==> src/rtl/nco_quadrant_fold_if.sv <==
// Signal bundle between the NCO/quadrant folder and its surroundings:
// frequency/phase control, the first-quadrant core link and signed full-circle results.
interface nco_quadrant_fold_if #(
    parameter int ASIZE = 16,
    parameter int DSIZE = 16
);
    localparam int PSIZE = ASIZE + 2;

    logic             clr;
    logic             freq_we;
    logic [PSIZE-1:0] freq_in;
    logic [PSIZE-1:0] offset;
    logic             step_en;
    logic [ASIZE-1:0] core_angle;
    logic [DSIZE-1:0] core_cos;
    logic [DSIZE-1:0] core_sin;
    logic             out_valid;
    logic [DSIZE:0]   out_cos;
    logic [DSIZE:0]   out_sin;
    logic [1:0]       out_quad;

    modport slave (
        input  clr, freq_we, freq_in, offset, step_en, core_cos, core_sin,
        output core_angle, out_valid, out_cos, out_sin, out_quad
    );

    modport master (
        output clr, freq_we, freq_in, offset, step_en, core_cos, core_sin,
        input  core_angle, out_valid, out_cos, out_sin, out_quad
    );
endinterface

==> src/rtl/nco_quadrant_fold.sv <==
// Phase accumulator that folds each full-circle sample into a first-quadrant angle for the
// CORDIC core, then restores signs of the returned cos/sin using a latency-matched quadrant tag.
module nco_quadrant_fold #(
    parameter int ASIZE    = 16,
    parameter int DSIZE    = 16,
    parameter int CORE_LAT = 18
) (
    input  logic                clock,
    input  logic                rst_n,
    nco_quadrant_fold_if.slave  bus
);
    localparam int PSIZE = ASIZE + 2;

    logic [PSIZE-1:0] acc;
    logic [PSIZE-1:0] freq;
    logic [PSIZE-1:0] p_reg;
    logic [PSIZE-1:0] phase;
    logic [CORE_LAT:0] vpipe;
    logic [1:0]        qpipe [0:CORE_LAT];
    logic [DSIZE:0]    c_ext;
    logic [DSIZE:0]    s_ext;
    logic [DSIZE:0]    cos_nxt;
    logic [DSIZE:0]    sin_nxt;
    logic [1:0]        q_out;

    assign phase          = acc + bus.offset;
    assign bus.core_angle = p_reg[ASIZE-1:0];
    assign c_ext          = {1'b0, bus.core_cos};
    assign s_ext          = {1'b0, bus.core_sin};
    assign q_out          = qpipe[CORE_LAT];

    always_ff @(posedge clock or negedge rst_n) begin
        if (!rst_n) begin
            acc   <= '0;
            freq  <= '0;
            p_reg <= '0;
        end else begin
            if (bus.freq_we) freq <= bus.freq_in;
            // the step uses the frequency held before this edge, even if freq_we is also set
            if (bus.clr) begin
                acc <= '0;
            end else if (bus.step_en) begin
                p_reg <= phase;
                acc   <= acc + freq;
            end
        end
    end

    // The tag is captured every cycle; only the valid bit marks a real sample.
    always_ff @(posedge clock or negedge rst_n) begin
        if (!rst_n) begin
            vpipe <= '0;
            for (int i = 0; i <= CORE_LAT; i++) qpipe[i] <= 2'd0;
        end else begin
            vpipe    <= bus.clr ? '0 : {vpipe[CORE_LAT-1:0], bus.step_en};
            qpipe[0] <= phase[PSIZE-1:ASIZE];
            for (int i = 1; i <= CORE_LAT; i++) qpipe[i] <= qpipe[i-1];
        end
    end

    always_comb begin
        cos_nxt = c_ext;
        sin_nxt = s_ext;
        case (q_out)
            2'd0: begin cos_nxt = c_ext;  sin_nxt = s_ext;  end
            2'd1: begin cos_nxt = -s_ext; sin_nxt = c_ext;  end
            2'd2: begin cos_nxt = -c_ext; sin_nxt = -s_ext; end
            default: begin cos_nxt = s_ext; sin_nxt = -c_ext; end
        endcase
    end

    always_ff @(posedge clock or negedge rst_n) begin
        if (!rst_n) begin
            bus.out_valid <= 1'b0;
            bus.out_cos   <= '0;
            bus.out_sin   <= '0;
            bus.out_quad  <= 2'd0;
        end else begin
            bus.out_valid <= vpipe[CORE_LAT] & ~bus.clr;
            if (vpipe[CORE_LAT] && !bus.clr) begin
                bus.out_cos  <= cos_nxt;
                bus.out_sin  <= sin_nxt;
                bus.out_quad <= q_out;
            end
        end
    end
endmodule

==> src/flat_wrapper.sv <==
// flat-port wrapper written by rule: the top's interface ports become plain ports
module nco_quadrant_fold_flat 
#(
    parameter int ASIZE    = 16,
    parameter int DSIZE    = 16,
    parameter int CORE_LAT = 18
)
  (clock, rst_n, bus_clr, bus_freq_we, bus_freq_in, bus_offset, bus_step_en, bus_core_cos, bus_core_sin, bus_core_angle, bus_out_valid, bus_out_cos, bus_out_sin, bus_out_quad);
  nco_quadrant_fold_if #(.ASIZE(ASIZE), .DSIZE(DSIZE)) bus_i ();
  input  logic clock;
  input  logic rst_n;
  input wire logic [$bits(bus_i.clr)-1:0] bus_clr;
  input wire logic [$bits(bus_i.freq_we)-1:0] bus_freq_we;
  input wire logic [$bits(bus_i.freq_in)-1:0] bus_freq_in;
  input wire logic [$bits(bus_i.offset)-1:0] bus_offset;
  input wire logic [$bits(bus_i.step_en)-1:0] bus_step_en;
  input wire logic [$bits(bus_i.core_cos)-1:0] bus_core_cos;
  input wire logic [$bits(bus_i.core_sin)-1:0] bus_core_sin;
  output wire logic [$bits(bus_i.core_angle)-1:0] bus_core_angle;
  output wire logic [$bits(bus_i.out_valid)-1:0] bus_out_valid;
  output wire logic [$bits(bus_i.out_cos)-1:0] bus_out_cos;
  output wire logic [$bits(bus_i.out_sin)-1:0] bus_out_sin;
  output wire logic [$bits(bus_i.out_quad)-1:0] bus_out_quad;
  assign bus_i.clr = bus_clr;
  assign bus_i.freq_we = bus_freq_we;
  assign bus_i.freq_in = bus_freq_in;
  assign bus_i.offset = bus_offset;
  assign bus_i.step_en = bus_step_en;
  assign bus_i.core_cos = bus_core_cos;
  assign bus_i.core_sin = bus_core_sin;
  assign bus_core_angle = bus_i.core_angle;
  assign bus_out_valid = bus_i.out_valid;
  assign bus_out_cos = bus_i.out_cos;
  assign bus_out_sin = bus_i.out_sin;
  assign bus_out_quad = bus_i.out_quad;
  nco_quadrant_fold #(.ASIZE(ASIZE), .DSIZE(DSIZE), .CORE_LAT(CORE_LAT)) u_core (.clock(clock), .rst_n(rst_n), .bus(bus_i));
endmodule
==> config.mk <==
export PLATFORM = asap7
export DESIGN_NAME = nco_quadrant_fold_flat
export DESIGN_NICKNAME = d
export VERILOG_FILES = /design/src/rtl/nco_quadrant_fold_if.sv /design/src/rtl/nco_quadrant_fold.sv /design/src/flat_wrapper.sv
export SDC_FILE = /design/constraint.sdc
export NUM_CORES = 1
export LEC_CHECK = 0
export BUFFER_PORTS_ARGS = -buffer_cell BUFx2_ASAP7_75t_R
export CAP_MARGIN = 15
export CORE_ASPECT_RATIO = 1.25
export CORE_MARGIN = 0.75
export CORE_UTILIZATION = 45
export CORNER = TC
export CTS_BUF_LIST = BUFx16f_ASAP7_75t_R
export DETAILED_ROUTE_END_ITERATION = 8
export GPL_TIMING_DRIVEN = 0
export PLACE_DENSITY = 0.77
export SYNTH_ARGS = -nofsm -noshare
export SYNTH_HDL_FRONTEND = slang
export SYNTH_SLANG_ARGS = --single-unit
==> constraint.sdc <==
# times in ps, capacitances in fF
create_clock -name clock -period 810 [get_ports clock]
set_input_delay 40.5 -clock clock [delete_from_list [all_inputs] [get_ports clock]]
set_output_delay 40.5 -clock clock [all_outputs]
set_load 5 [all_outputs]
# Yosys cells after proc, flatten, opt, wreduce, memory -nomap -nowiden
# Index checks and enable logic that the tools add are counted.
word_totals:
  wordCells: 45
  in_bits: 73
  reg_bits: 146
classes:
  muxes: 5
  n_eq_ne: 2
  addsub: 4
  n_reduce_logical: 5
  n_bitwise: 2
op_table:
  columns: ["cell", "count"]
  rows:
  - ["case mux 17 bit (3 select lines)", 2]
  - ["adder 18 bit", 2]
  - ["2-to-1 mux 18 bit", 2]
  - ["negator 16 -> 17 bit", 2]
  - ["2-to-1 mux 19 bit", 1]
  - ["== test 2 x 1 -> 1 bit, second input constant", 1]
  - ["== test 2 bit, second input constant", 1]
  - ["zero test 2 bit", 1]
  - ["AND reduction 2 bit", 1]
  - ["nonzero test 2 bit", 1]
  - ["AND 1 bit", 1]
  - ["logical AND 1 bit", 1]
  - ["zero test 1 bit", 1]
  - ["NOT 1 bit", 1]

# Depth between registers and ports, before layout
# Gate-level depths: netlist of the first run.
depth:
  ltp_word: 3
  depth_mapped: 12

# Worst setup path after synthesis of the first run
# Ideal clock, no wire load.
synth_timing:
  path_kind: "register to register"
  start: "register u_core.acc[0]"
  end: "register u_core.p_reg[11]"
  slack_ps: 418.5
  t_required_ps: 790.9
  n_path_buf: 0
  stages_incl_launch_ff: 13
  arrival_time_ps: 372.4
  period_less_slack_ps: 391.5
  cell_sequence: "DFFASRHQNx1 > INVx1 > AND2x2 > FAx1 > INVx1 > FAx1 > INVx1 > MAJx2 > MAJx2 > AO21x1 > AO21x1 > XOR2x2 > AO21x1"
synth_via:
  elab_chain_cells: 1
synth_lines:
  columns: ["element", "line_no", "source"]
  rows:
  - ["from (decl)", "nco_quadrant_fold.sv:14", "logic [PSIZE-1:0] acc;"]
  - ["from (signal assigned)", "nco_quadrant_fold.sv:44", "acc <= acc + freq;"]
  - ["adder 18 bit", "nco_quadrant_fold.sv:26", "assign phase = acc + bus.offset;"]
  - ["to (signal assigned)", "nco_quadrant_fold.sv:43", "p_reg <= phase;"]
  - ["to (decl)", "nco_quadrant_fold.sv:16", "logic [PSIZE-1:0] p_reg;"]
# No other way between the ends.
# A chain may end at the register's enable or synchronous reset.

# Final worst setup path of the first run
layout_timing:
  start: "register u_core.acc[0]"
  end: "register u_core.p_reg[13]"
# Same word-level chain as after synthesis.

==> results of run 1 <==
per-stage QoR:
stage                     instances  hold WS, ps  util, %  instance area (µm²)  power (mW)
after detailed placement       1367         47.0     52.2                  155       0.618
final                          1415         6.08     54.9                  162       0.868
after CTS                      1415         5.84     54.9                  162       0.870
after global routing           1415         6.09     54.9                  162       0.894
after floorplan                1103         19.3        -                  141       0.553
after global placement         1365         47.1     51.9                  154       0.612
worst min path at each step:
stage / start / endpoint / depth (start not counted)
6_report: rst_n / u_core.bus.out_sin[8] / 1
2_1_floorplan: rst_n / u_core.acc[0] / 0
3_3_place_gp: u_core.qpipe[2] / u_core.q_out[0] / 1
3_5_place_dp: u_core.qpipe[26] / u_core.qpipe[24] / 1
4_1_cts: rst_n / u_core.bus.out_sin[5] / 1
5_1_grt: rst_n / u_core.bus.out_sin[8] / 1
worst register-to-register path, stage delays in order (launching register included):
cell         delay [ps]
DFFASRHQNx1          75
INVx1                20
AND2x2               27
FAx1                 21
INVx1                22
FAx1                 34
INVx1                18
MAJx2                31
MAJx2                32
AO21x1               31
AO21x1               35
XOR2x2               37
AO21x1               18
timing repair:
item,CTS,global route
resized for setup,0,0
hold buffers,18,0
endpoints found under the hold margin,18,0
layer usage:
metal | part of all wire [%] | vias up
M4 | 9.9 | 96
M3 | 55 | 499
M2 | 32 | 5313
M1 | - | 3678
M7 | 0 | -
M6 | 0 | 0
M5 | 3.5 | 0
cell usage in the layout, fill, tap and decap left out, drive strengths merged:
master	synthesis	routed
OA31	2	2
AND2	53	53
OA21	43	43
NOR2	52	52
XOR2	35	35
AOI21	18	18
TIEHI	1	146
OA211	29	29
AOI211	5	5
OR3	33	33
NAND3	4	4
AND3	32	32
OR4	16	16
AO221	18	18
OR5	4	4
AOI22	5	5
OAI21	21	21
NOR3	3	3
INV	133	146
AO21	80	80
MAJ	24	24
DFFASRHQN	146	146
AND4	5	5
AO22	9	9
AND5	3	3
AOI221	3	3
BUF	53	210
AO211	2	2
FA	3	3
OA22	13	13
OR2	26	26
AO32	4	4
NAND2	37	37
XNOR2	43	43
layout make-up:
type	count	area [µm²]	area share (%)
timing repair buffer	140	11.0	6.75
clock inverter	13	1.11	0.682
sequential	146	55.3	34.1
inverter	133	5.82	3.58
multi-input combinational	625	69.3	42.7
tie	146	6.39	3.93
tap	142	4.14	2.55
buffer	53	3.88	2.39
clock buffer	17	5.45	3.36
logic make-up after synthesis:
group                    after synthesis  share of synthesized area (%)
flip-flops                           146                           41.2
AO/OA/AOI/OAI                        252                           21.3
XOR/XNOR                              78                           9.31
buffers and inverters                186                           7.21
AND/OR/NAND/NOR                      268                           18.2
other                                  1                         0.0325
adder cells (fa/ha/maj)               27                           2.80
power by group:
part / switching, mW / internal [mW]
Clock: 0.0998 / 0.150
Combinational: 0.192 / 0.159
Sequential: 0.0215 / 0.245
==> metrics.csv, run 1 <==
stage;metric;value;unit
run_status;run status;finished clean;
sta;Layout Skew;6.85;ps
clock_tree;clk buf depth;2;
global_route;gr ovfl total;0;
floorplanning;row cnt;71;
setup_path;R2R Setup Slk;387;ps
clock_tree;Clock H-tree levels;4;
setup_path;Crit Path Max Fanout;6;
detailed_routing;Pre-antenna DRT Iters;4;
clock_tree;clock-pin slew on the worst setup and hold paths;12;ps
global_route;M2 usage in global routing;19.1;%
detailed_routing;Starting DRT DRC Count;255;
setup_path;Worst path depth;12;
detailed_routing;M2 wire length;888;µm
detailed_routing;M3 wire len;1520;µm
floorplanning;core footprint;296;µm²
place;port bufs;120;
global_route;grt M3 use;22.1;%
floorplanning;Die H;20.8;µm
detailed_routing;wire length per cell;1.97;µm
setup_path;crit-path cells;INVx1, AND2x2, FAx1, INVx1, FAx1, INVx1, MAJx2, MAJx2, AO21x1, AO21x1, XOR2x2, AO21x1;
sta;fin. max-slew vios;0;
setup_path;RR Startpoint;u_core.acc[0];
place;GP Congestion;0.589;
logic_synthesis;Avg Synthesized Cell Area;0.140;µm²
sta;final worst path period need;423;ps
sta;Slew HR;57.9;%
sta;setup TNS;0;ps
setup_path;CP Data Required Time;848;ps
run;max-cap violations;0;
sta;FMAX;2.37;GHz
logic_synthesis;count leader, synth;DFFASRHQNx1;
logic_synthesis;predominant post-synthesis flop cell;DFFASRHQNx1;
floorplanning;Die X;17.0;µm
layout;Antenna Cells;0;
logic_synthesis;Seq cells post-synth;146;
setup_path;CP endpoint;u_core.p_reg[13];
detailed_routing;via count;9586;
clock_tree;clock sinks;146;
power;PwrDens;5340;nW/µm²
layout;P&R area growth vs syn;20.8;%
sta;Slew @ Worst Pin;135;ps
power;Worst VDD drop;0.00267;V
detailed_routing;final WL;2780;µm
global_route;GR Util M4;2.81;%
sta;Worst Setup Slack, final;387;ps
setup_path;Worst Path Arrival;461;ps
logic_synthesis;sequential area share after synthesis;41.2;%
logic_synthesis;Mapped Area;134;µm²
logic_synthesis;leading area contributor after synthesis;DFFASRHQNx1;
layout;Largest register FFs;36;
setup_path;Crit Path Category;reg2reg;
sta;unrepaired setup endpoints after global routing;false;
setup_path;Crit path buffers/inverters;3;
setup_path;Largest delay share family, worst path;adder cells;
floorplanning;starting density of the core;45.4;%
logic_synthesis;Area contributors post-synth;DFFASRHQNx1 (41%), AO21x1 (5.2%), XNOR2x2 (5.1%);
layout;FILL cells;1474;
clock_tree;Worst-Skew Late Latency;61;ps
detailed_routing;M4 wirelength from detailed routing;276;µm
setup_path;Startpoint Class;register;
sta;final setup fails;0;
setup_path;R2R Path End;u_core.p_reg[13];
logic_synthesis;synth unique cells;35;
sta;fin crit share;52.2;%
clock_tree;CTS root buffer;BUFx16f;
setup_path;Crit-path slowest cell;DFFASRHQNx1;
place;Place WS;392;ps
place;HPWL after DPL;2160;µm
detailed_routing;DRC;0;
global_route;first-pass GRT wire length;4360;µm
logic_synthesis;top cell type's share of synthesized area;41.2;%
logic_synthesis;cell count after synthesis;958;
logic_synthesis;YS warnings;1;
setup_path;crit path launch;u_core.acc[0];
clock_tree;Setup Buffers After CTS;0;
sta;Final Hold Vio Count;0;
detailed_routing;Via density;6.77;
global_route;GRT busiest layer;M3;
floorplanning;die area;353;µm²
clock_tree;clock buffer count from CTS;17;
layout;share of cells above drive strength 1;38.7;%
layout;Nets;1338;
layout;Biggest register;u_core.qpipe;
floorplanning;I/O pins;126;
min_path;Hold WC Path Type;in2async;
global_route;Total Routing Usage GR;9.68;%
setup_path;worst reg2reg path depth;12;
setup_path;Worst path max stage delay;75;ps
setup_path;Worst setup EP type;register;
global_route;largest net degree at the start of global routing;55;
power;leakage power total;114;nW
logic_synthesis;synth cell count leaders;DFFASRHQNx1 (146), INVx1 (133), AO21x1 (80);
detailed_routing;Final ANT Viol Nets;0;
logic_synthesis;Synth async-reset ratio;100;%
clock_tree;TritonCTS clock tree;built;
layout;Regs by FF count;u_core.qpipe (36), u_core.vpipe (19);
global_route;vias in the first global route;9083;
Note: power is estimated with default switching activity, not from simulation.
==> run 2: changes to the inputs <==
--- a/config.mk
+++ b/config.mk
@@ -14,7 +14,7 @@
 export CTS_BUF_LIST = BUFx16f_ASAP7_75t_R
 export DETAILED_ROUTE_END_ITERATION = 8
 export GPL_TIMING_DRIVEN = 0
-export PLACE_DENSITY = 0.77
+export PLACE_DENSITY = 0.79
 export SYNTH_ARGS = -nofsm -noshare
 export SYNTH_HDL_FRONTEND = slang
 export SYNTH_SLANG_ARGS = --single-unit
==> constraint.sdc (replaced) <==
# times in ps, capacitances in fF
create_clock -name clock -period 367 [get_ports clock]
set_input_delay 18.35 -clock clock [delete_from_list [all_inputs] [get_ports clock]]
set_output_delay 18.35 -clock clock [all_outputs]
set_load 5 [all_outputs]
==> run 2 against run 1 <==
The flow now finishes with violations (negative setup slack). Register-to-register slack got worse by 400 ps. Clock power increased by 110%. Via count increased by 3.3%. Critical endpoint is now u_core.p_reg[11]. Largest cell class unchanged.
==> metrics.csv, run 2 (same netlist as run 1, synthesis figures left out) <==
stage;metric;value;unit
clock_tree;clock sinks;146;
floorplanning;core footprint;296;µm²
layout;commonest non-fill, non-tap cell in the layout;BUFx2;
sta;final worst path period need;377;ps
layout;Largest register FFs;36;
min_path;Hold WC Path Type;in2reg;
global_route;gr ovfl total;0;
detailed_routing;M3 wire len;1540;µm
detailed_routing;via count;9898;
place;Place WS;-50.3;ps
layout;P&R area growth vs syn;23.3;%
detailed_routing;Via density;6.79;
detailed_routing;DRC;0;
sta;fin. max-slew vios;0;
sta;Final Hold Vio Count;0;
layout;Final Non-Filler Cells;1458;
global_route;vias in the first global route;9255;
floorplanning;die area;353;µm²
sta;FMAX;2.66;GHz
detailed_routing;M4 wirelength from detailed routing;266;µm
detailed_routing;Final ANT Viol Nets;0;
sta;Worst Setup Slack, final;-9.51;ps
place;port bufs;120;
floorplanning;I/O pins;126;
layout;Antenna Cells;0;
floorplanning;Die X;17.0;µm
layout;area of the multi-input gates;69.4;µm²
clock_tree;TritonCTS clock tree;built;
layout;commonest cells after routing, fill and taps aside;BUFx2 (210), DFFASRHQNx1 (146), TIEHIx1 (146);
clock_tree;CTS root buffer;BUFx16f;
sta;setup TNS;-17.7;ps
setup_path;crit path launch;u_core.acc[0];
place;GP Congestion;0.591;
floorplanning;row cnt;71;
run;max-cap violations;0;
floorplanning;Die H;20.8;µm
setup_path;RR Startpoint;u_core.acc[0];
clock_tree;Clock H-tree levels;4;
setup_path;Worst setup EP type;register;
power;Worst VDD drop;0.00477;V
detailed_routing;M2 wire length;917;µm
global_route;first-pass GRT wire length;4420;µm
setup_path;Worst Path Arrival;415;ps
detailed_routing;wire length per cell;1.93;µm
run_status;failing checks;negative setup slack;
setup_path;Crit Path Category;reg2reg;
layout;Regs by FF count;u_core.qpipe (36), u_core.vpipe (19);
power;leakage power total;119;nW
sta;final setup fails;3;
sta;Slew @ Worst Pin;166;ps
sta;Slew HR;48.0;%
layout;share of cells above drive strength 1;40.9;%
sta;unrepaired setup endpoints after global routing;true;
clock_tree;clk buf depth;2;
clock_tree;Worst-Skew Late Latency;61;ps
power;PwrDens;11600;nW/µm²
clock_tree;clock buffer count from CTS;17;
detailed_routing;Pre-antenna DRT Iters;4;
sta;fin crit share;103;%
layout;FILL cells;1440;
place;dpl cells;1367;
setup_path;Startpoint Class;register;
layout;Nets;1379;
layout;final core utilization;56.0;%
layout;sequential cell area;55.3;µm²
run_status;run status;finished, violations left;
detailed_routing;Starting DRT DRC Count;239;
global_route;largest net degree at the start of global routing;57;
sta;Layout Skew;6.34;ps
setup_path;CP Data Required Time;405;ps
setup_path;Crit Path Max Fanout;3;
layout;Biggest register;u_core.qpipe;
min_path;worst hold start;bus_freq_we;
detailed_routing;final WL;2810;µm
global_route;Total Routing Usage GR;9.73;%
place;HPWL after DPL;2150;µm
clock_tree;clock-pin slew on the worst setup and hold paths;13;ps
floorplanning;starting density of the core;45.4;%
## run 2: cell types whose count changed in the layout (fill, tap and decap cells not counted), sizes merged
cell and delta:
BUF +41, INV +2
## run 2: where the power goes
| group | internal (mW) | total (mW) | switching [mW] | leakage [nW] |
|---|---|---|---|---|
| clock | 0.327 | 0.537 | 0.210 | 9.62 |
| sequential | 0.542 | 0.588 | 0.0465 | 25.1 |
| combinational | 0.365 | 0.794 | 0.428 | 84.0 |
## run 2: stage by stage
step	power, mW	hold WS [ps]	cell area, µm²
6_report	1.92	1.23	166
3_3_place_gp	1.35	41.8	154
2_1_floorplan	1.22	-2.81	141
4_1_cts	1.91	0.746	165
5_1_grt	1.98	0.796	166
3_5_place_dp	1.36	37.5	155
## run 2: final timing paths
kind | to | slack (ps) | cells after the start
worst max-delay path | u_core.p_reg[11] | -10 | 12
worst min-delay path | u_core.freq[3] | 1 | 3
worst max register to register | u_core.p_reg[11] | -10 | 12
worst min register to register | u_core.qpipe[33] | 42 | 1
max in group asynchronous | u_core.vpipe[0] | 278 | 5
min in group asynchronous | u_core.qpipe[17] | 14 | 4
## run 2: final cells by class
cell class,count,share of cell area (%)
buffer,53,2.34
sequential,146,33.4
clock buffer,17,3.29
inverter,133,3.51
multi-input combinational,625,41.9
tap,142,2.50
clock inverter,15,0.581
tie,146,3.85
timing repair buffer,181,8.63
## run 2: worst max-delay path, cell delays in order (launching register included)
cell	delay, ps
DFFASRHQNx1	58
INVx1	13
AND2x2	25
FAx1	20
INVx1	20
FAx1	31
INVx1	17
MAJx2	30
MAJx2	28
AO21x2	28
AO21x2	32
XOR2x2	35
AO21x1	18
## run 2: per-layer routing
metal / part of all wire [%] / vias to the layer above / GRT usage, %
M2: 33 / 5471 / 20.1
M4: 9.5 / 79 / 2.18
M3: 55 / 586 / 22.2
M5: 2.8 / 0 / 2.43
M1: - / 3762 / -
M6: 0 / 0 / 0
M7: 0 / - / 0
## run 2: timing repair
| action | CTS | global route |
|---|---|---|
| pin swaps | 7 | 14 |
| setup buffers | 7 | 14 |
| hold buffers | 39 | 0 |
| gates resized for setup | 4 | 1 |
| endpoints found under the hold margin | 53 | 0 |
| gates cloned | 0 | 0 |
| setup endpoints to repair | 8 | 15 |
==> run 3: changes to the inputs <==
--- a/config.mk
+++ b/config.mk
@@ -15,6 +15,8 @@
 export DETAILED_ROUTE_END_ITERATION = 8
 export GPL_TIMING_DRIVEN = 0
 export PLACE_DENSITY = 0.79
+export REMOVE_ABC_BUFFERS = 1
+export SLEW_MARGIN = 20
 export SYNTH_ARGS = -nofsm -noshare
 export SYNTH_HDL_FRONTEND = slang
 export SYNTH_SLANG_ARGS = --single-unit
==> run 3 against run 2 <==
The flow still finishes with violations (negative setup slack). Flip-flop and latch count unchanged. Register-to-register slack got worse by 9 ps. Critical path depth did not move. Combinational power fell by 7.6%. Critical endpoint unchanged.
==> metrics.csv, run 3 (same netlist as run 1, synthesis figures left out) <==
stage;metric;value;unit
setup_path;CP Data Required Time;406;ps
setup_path;Crit-path slowest cell;DFFASRHQNx1;
clock_tree;clock-pin slew on the worst setup and hold paths;12;ps
setup_path;RR Startpoint;u_core.acc[0];
sta;Worst Setup Slack, final;-18.8;ps
setup_path;Top cell by count, worst path;INVx1;
clock_tree;CTS root buffer;BUFx16f;
floorplanning;I/O pins;126;
detailed_routing;via count;9644;
layout;Biggest register;u_core.qpipe;
setup_path;Crit path buffers/inverters;3;
global_route;first-pass GRT wire length;4320;µm
place;Place WS;-240;ps
place;dpl cells;1323;
setup_path;Worst setup EP type;register;
layout;Largest register FFs;36;
run;max-cap violations;0;
run_status;run status;finished, violations left;
clock_tree;clock buffer count from CTS;17;
setup_path;R2R Setup Slk;-19;ps
setup_path;Worst Path Arrival;425;ps
clock_tree;clk buf depth;2;
min_path;Hold WC Path Type;in2reg;
layout;commonest non-fill, non-tap cell in the layout;BUFx2;
power;PwrDens;11700;nW/µm²
detailed_routing;Starting DRT DRC Count;277;
setup_path;Startpoint Class;register;
sta;Layout Skew;6.04;ps
floorplanning;die area;353;µm²
layout;commonest cells after routing, fill and taps aside;BUFx2 (164), DFFASRHQNx1 (146), TIEHIx1 (146);
place;HPWL after DPL;1960;µm
setup_path;Crit Path Category;reg2reg;
place;GP Congestion;0.554;
floorplanning;Die H;20.8;µm
global_route;largest net degree at the start of global routing;57;
sta;Slew HR;35.1;%
setup_path;Worst path max stage delay;59;ps
sta;Final Hold Vio Count;0;
clock_tree;TritonCTS clock tree;built;
layout;Antenna Cells;0;
clock_tree;Clock H-tree levels;4;
floorplanning;core footprint;296;µm²
detailed_routing;Pre-antenna DRT Iters;4;
sta;final setup fails;5;
global_route;vias in the first global route;9131;
global_route;Total Routing Usage GR;9.37;%
sta;FMAX;2.59;GHz
sta;setup TNS;-50.1;ps
sta;final worst path period need;386;ps
detailed_routing;wire length per cell;1.90;µm
sta;fin crit share;105;%
setup_path;Largest delay share family, worst path;adder cells;
detailed_routing;Via density;6.83;
power;Worst VDD drop;0.00555;V
layout;Final Non-Filler Cells;1413;
run_status;failing checks;negative setup slack;
clock_tree;clock sinks;146;
layout;share of cells above drive strength 1;39.4;%
detailed_routing;final WL;2680;µm
min_path;worst hold start;bus_offset[1];
layout;P&R area growth vs syn;21.9;%
sta;unrepaired setup endpoints after global routing;true;
power;leakage power total;116;nW
layout;Nets;1335;
layout;Regs by FF count;u_core.qpipe (36), u_core.vpipe (19);
place;port bufs;125;
detailed_routing;DRC;0;
setup_path;crit path launch;u_core.acc[0];
floorplanning;starting density of the core;45.4;%
clock_tree;Worst-Skew Late Latency;60;ps
floorplanning;Die X;17.0;µm
setup_path;Crit Path Max Fanout;3;
setup_path;crit-path cells;INVx1, AND2x2, FAx1, INVx1, FAx1, INVx1, MAJx2, MAJx2, AO21x2, AO21x2, XOR2x2, AO21x1;
detailed_routing;Final ANT Viol Nets;0;
sta;fin. max-slew vios;0;
floorplanning;row cnt;71;
sta;Slew @ Worst Pin;208;ps
global_route;gr ovfl total;0;
-- run 3: final cells by class --
cell class                      instances  area (µm²)
Sequential cell                       146        55.3
Inverter                              133        5.89
Tie cell                              146        6.39
Clock inverter                         14        1.91
Fill cell                            1443         132
Timing Repair Buffer                  189        15.2
Tap cell                              142        4.14
Multi-Input combinational cell        626        69.6
Clock buffer                           17        5.45
-- run 3: path summary, 6_finish.rpt --
check,to,cells after the start
max,u_core.p_reg[11],12
min,u_core.p_reg[1],4
max reg2reg,u_core.p_reg[11],12
min reg2reg,u_core.qpipe[33],1
max in group asynchronous,u_core.p_reg[13],4
min in group asynchronous,u_core.q_out[0],4
-- run 3: timing repair --
item                                    in CTS  in global routing
hold endpoints to repair                    64                  0
endpoints found under the setup margin      52                 17
setup buffers                                9                  9
pin swaps                                    7                 11
hold buffers                                40                  0
gates resized for setup                      9                  3
cloned                                       0                  1
-- run 3: power by group --
| group | switching, mW | internal (mW) |
|---|---|---|
| combinational | 0.383 | 0.351 |
| clock | 0.230 | 0.336 |
| sequential | 0.0803 | 0.541 |
| total | 0.693 | 1.23 |
-- run 3: worst reg2reg max path, delay by kind of cell, from the launching register on --
family | cells | stage delay, ps
buf+inv | 3 | 51
flops | 1 | 59
compound gates | 3 | 79
xor+xnor | 1 | 36
fa+ha+maj | 4 | 114
simple gates | 1 | 26
-- run 3: metal layers --
| metal | up-vias | global-route usage (%) | wire length (µm) |
|---|---|---|---|
| M2 | 5344 | 19.1 | 867 |
| M5 | 0 | 2.25 | 70 |
| M1 | 3674 | - | - |
| M3 | 554 | 21.5 | 1470 |
| M7 | - | 0 | 0 |
| M4 | 72 | 2.41 | 271 |
| M6 | 0 | 0 | 0 |
-- run 3: per-stage QoR --
| stage | area (µm²) | util [%] | hold slack [ps] | power (mW) |
|---|---|---|---|---|
| 6_report | 164 | 55.3 | 8.46 | 1.92 |
| 5_1_grt | 164 | 55.3 | 8.46 | 1.98 |
| 4_1_cts | 163 | 55.0 | 6.08 | 1.92 |
| 3_5_place_dp | 152 | 51.2 | 32.1 | 1.34 |
| 3_3_place_gp | 150 | 50.7 | 41.9 | 1.32 |
| 2_1_floorplan | 137 | - | -2.81 | 1.19 |
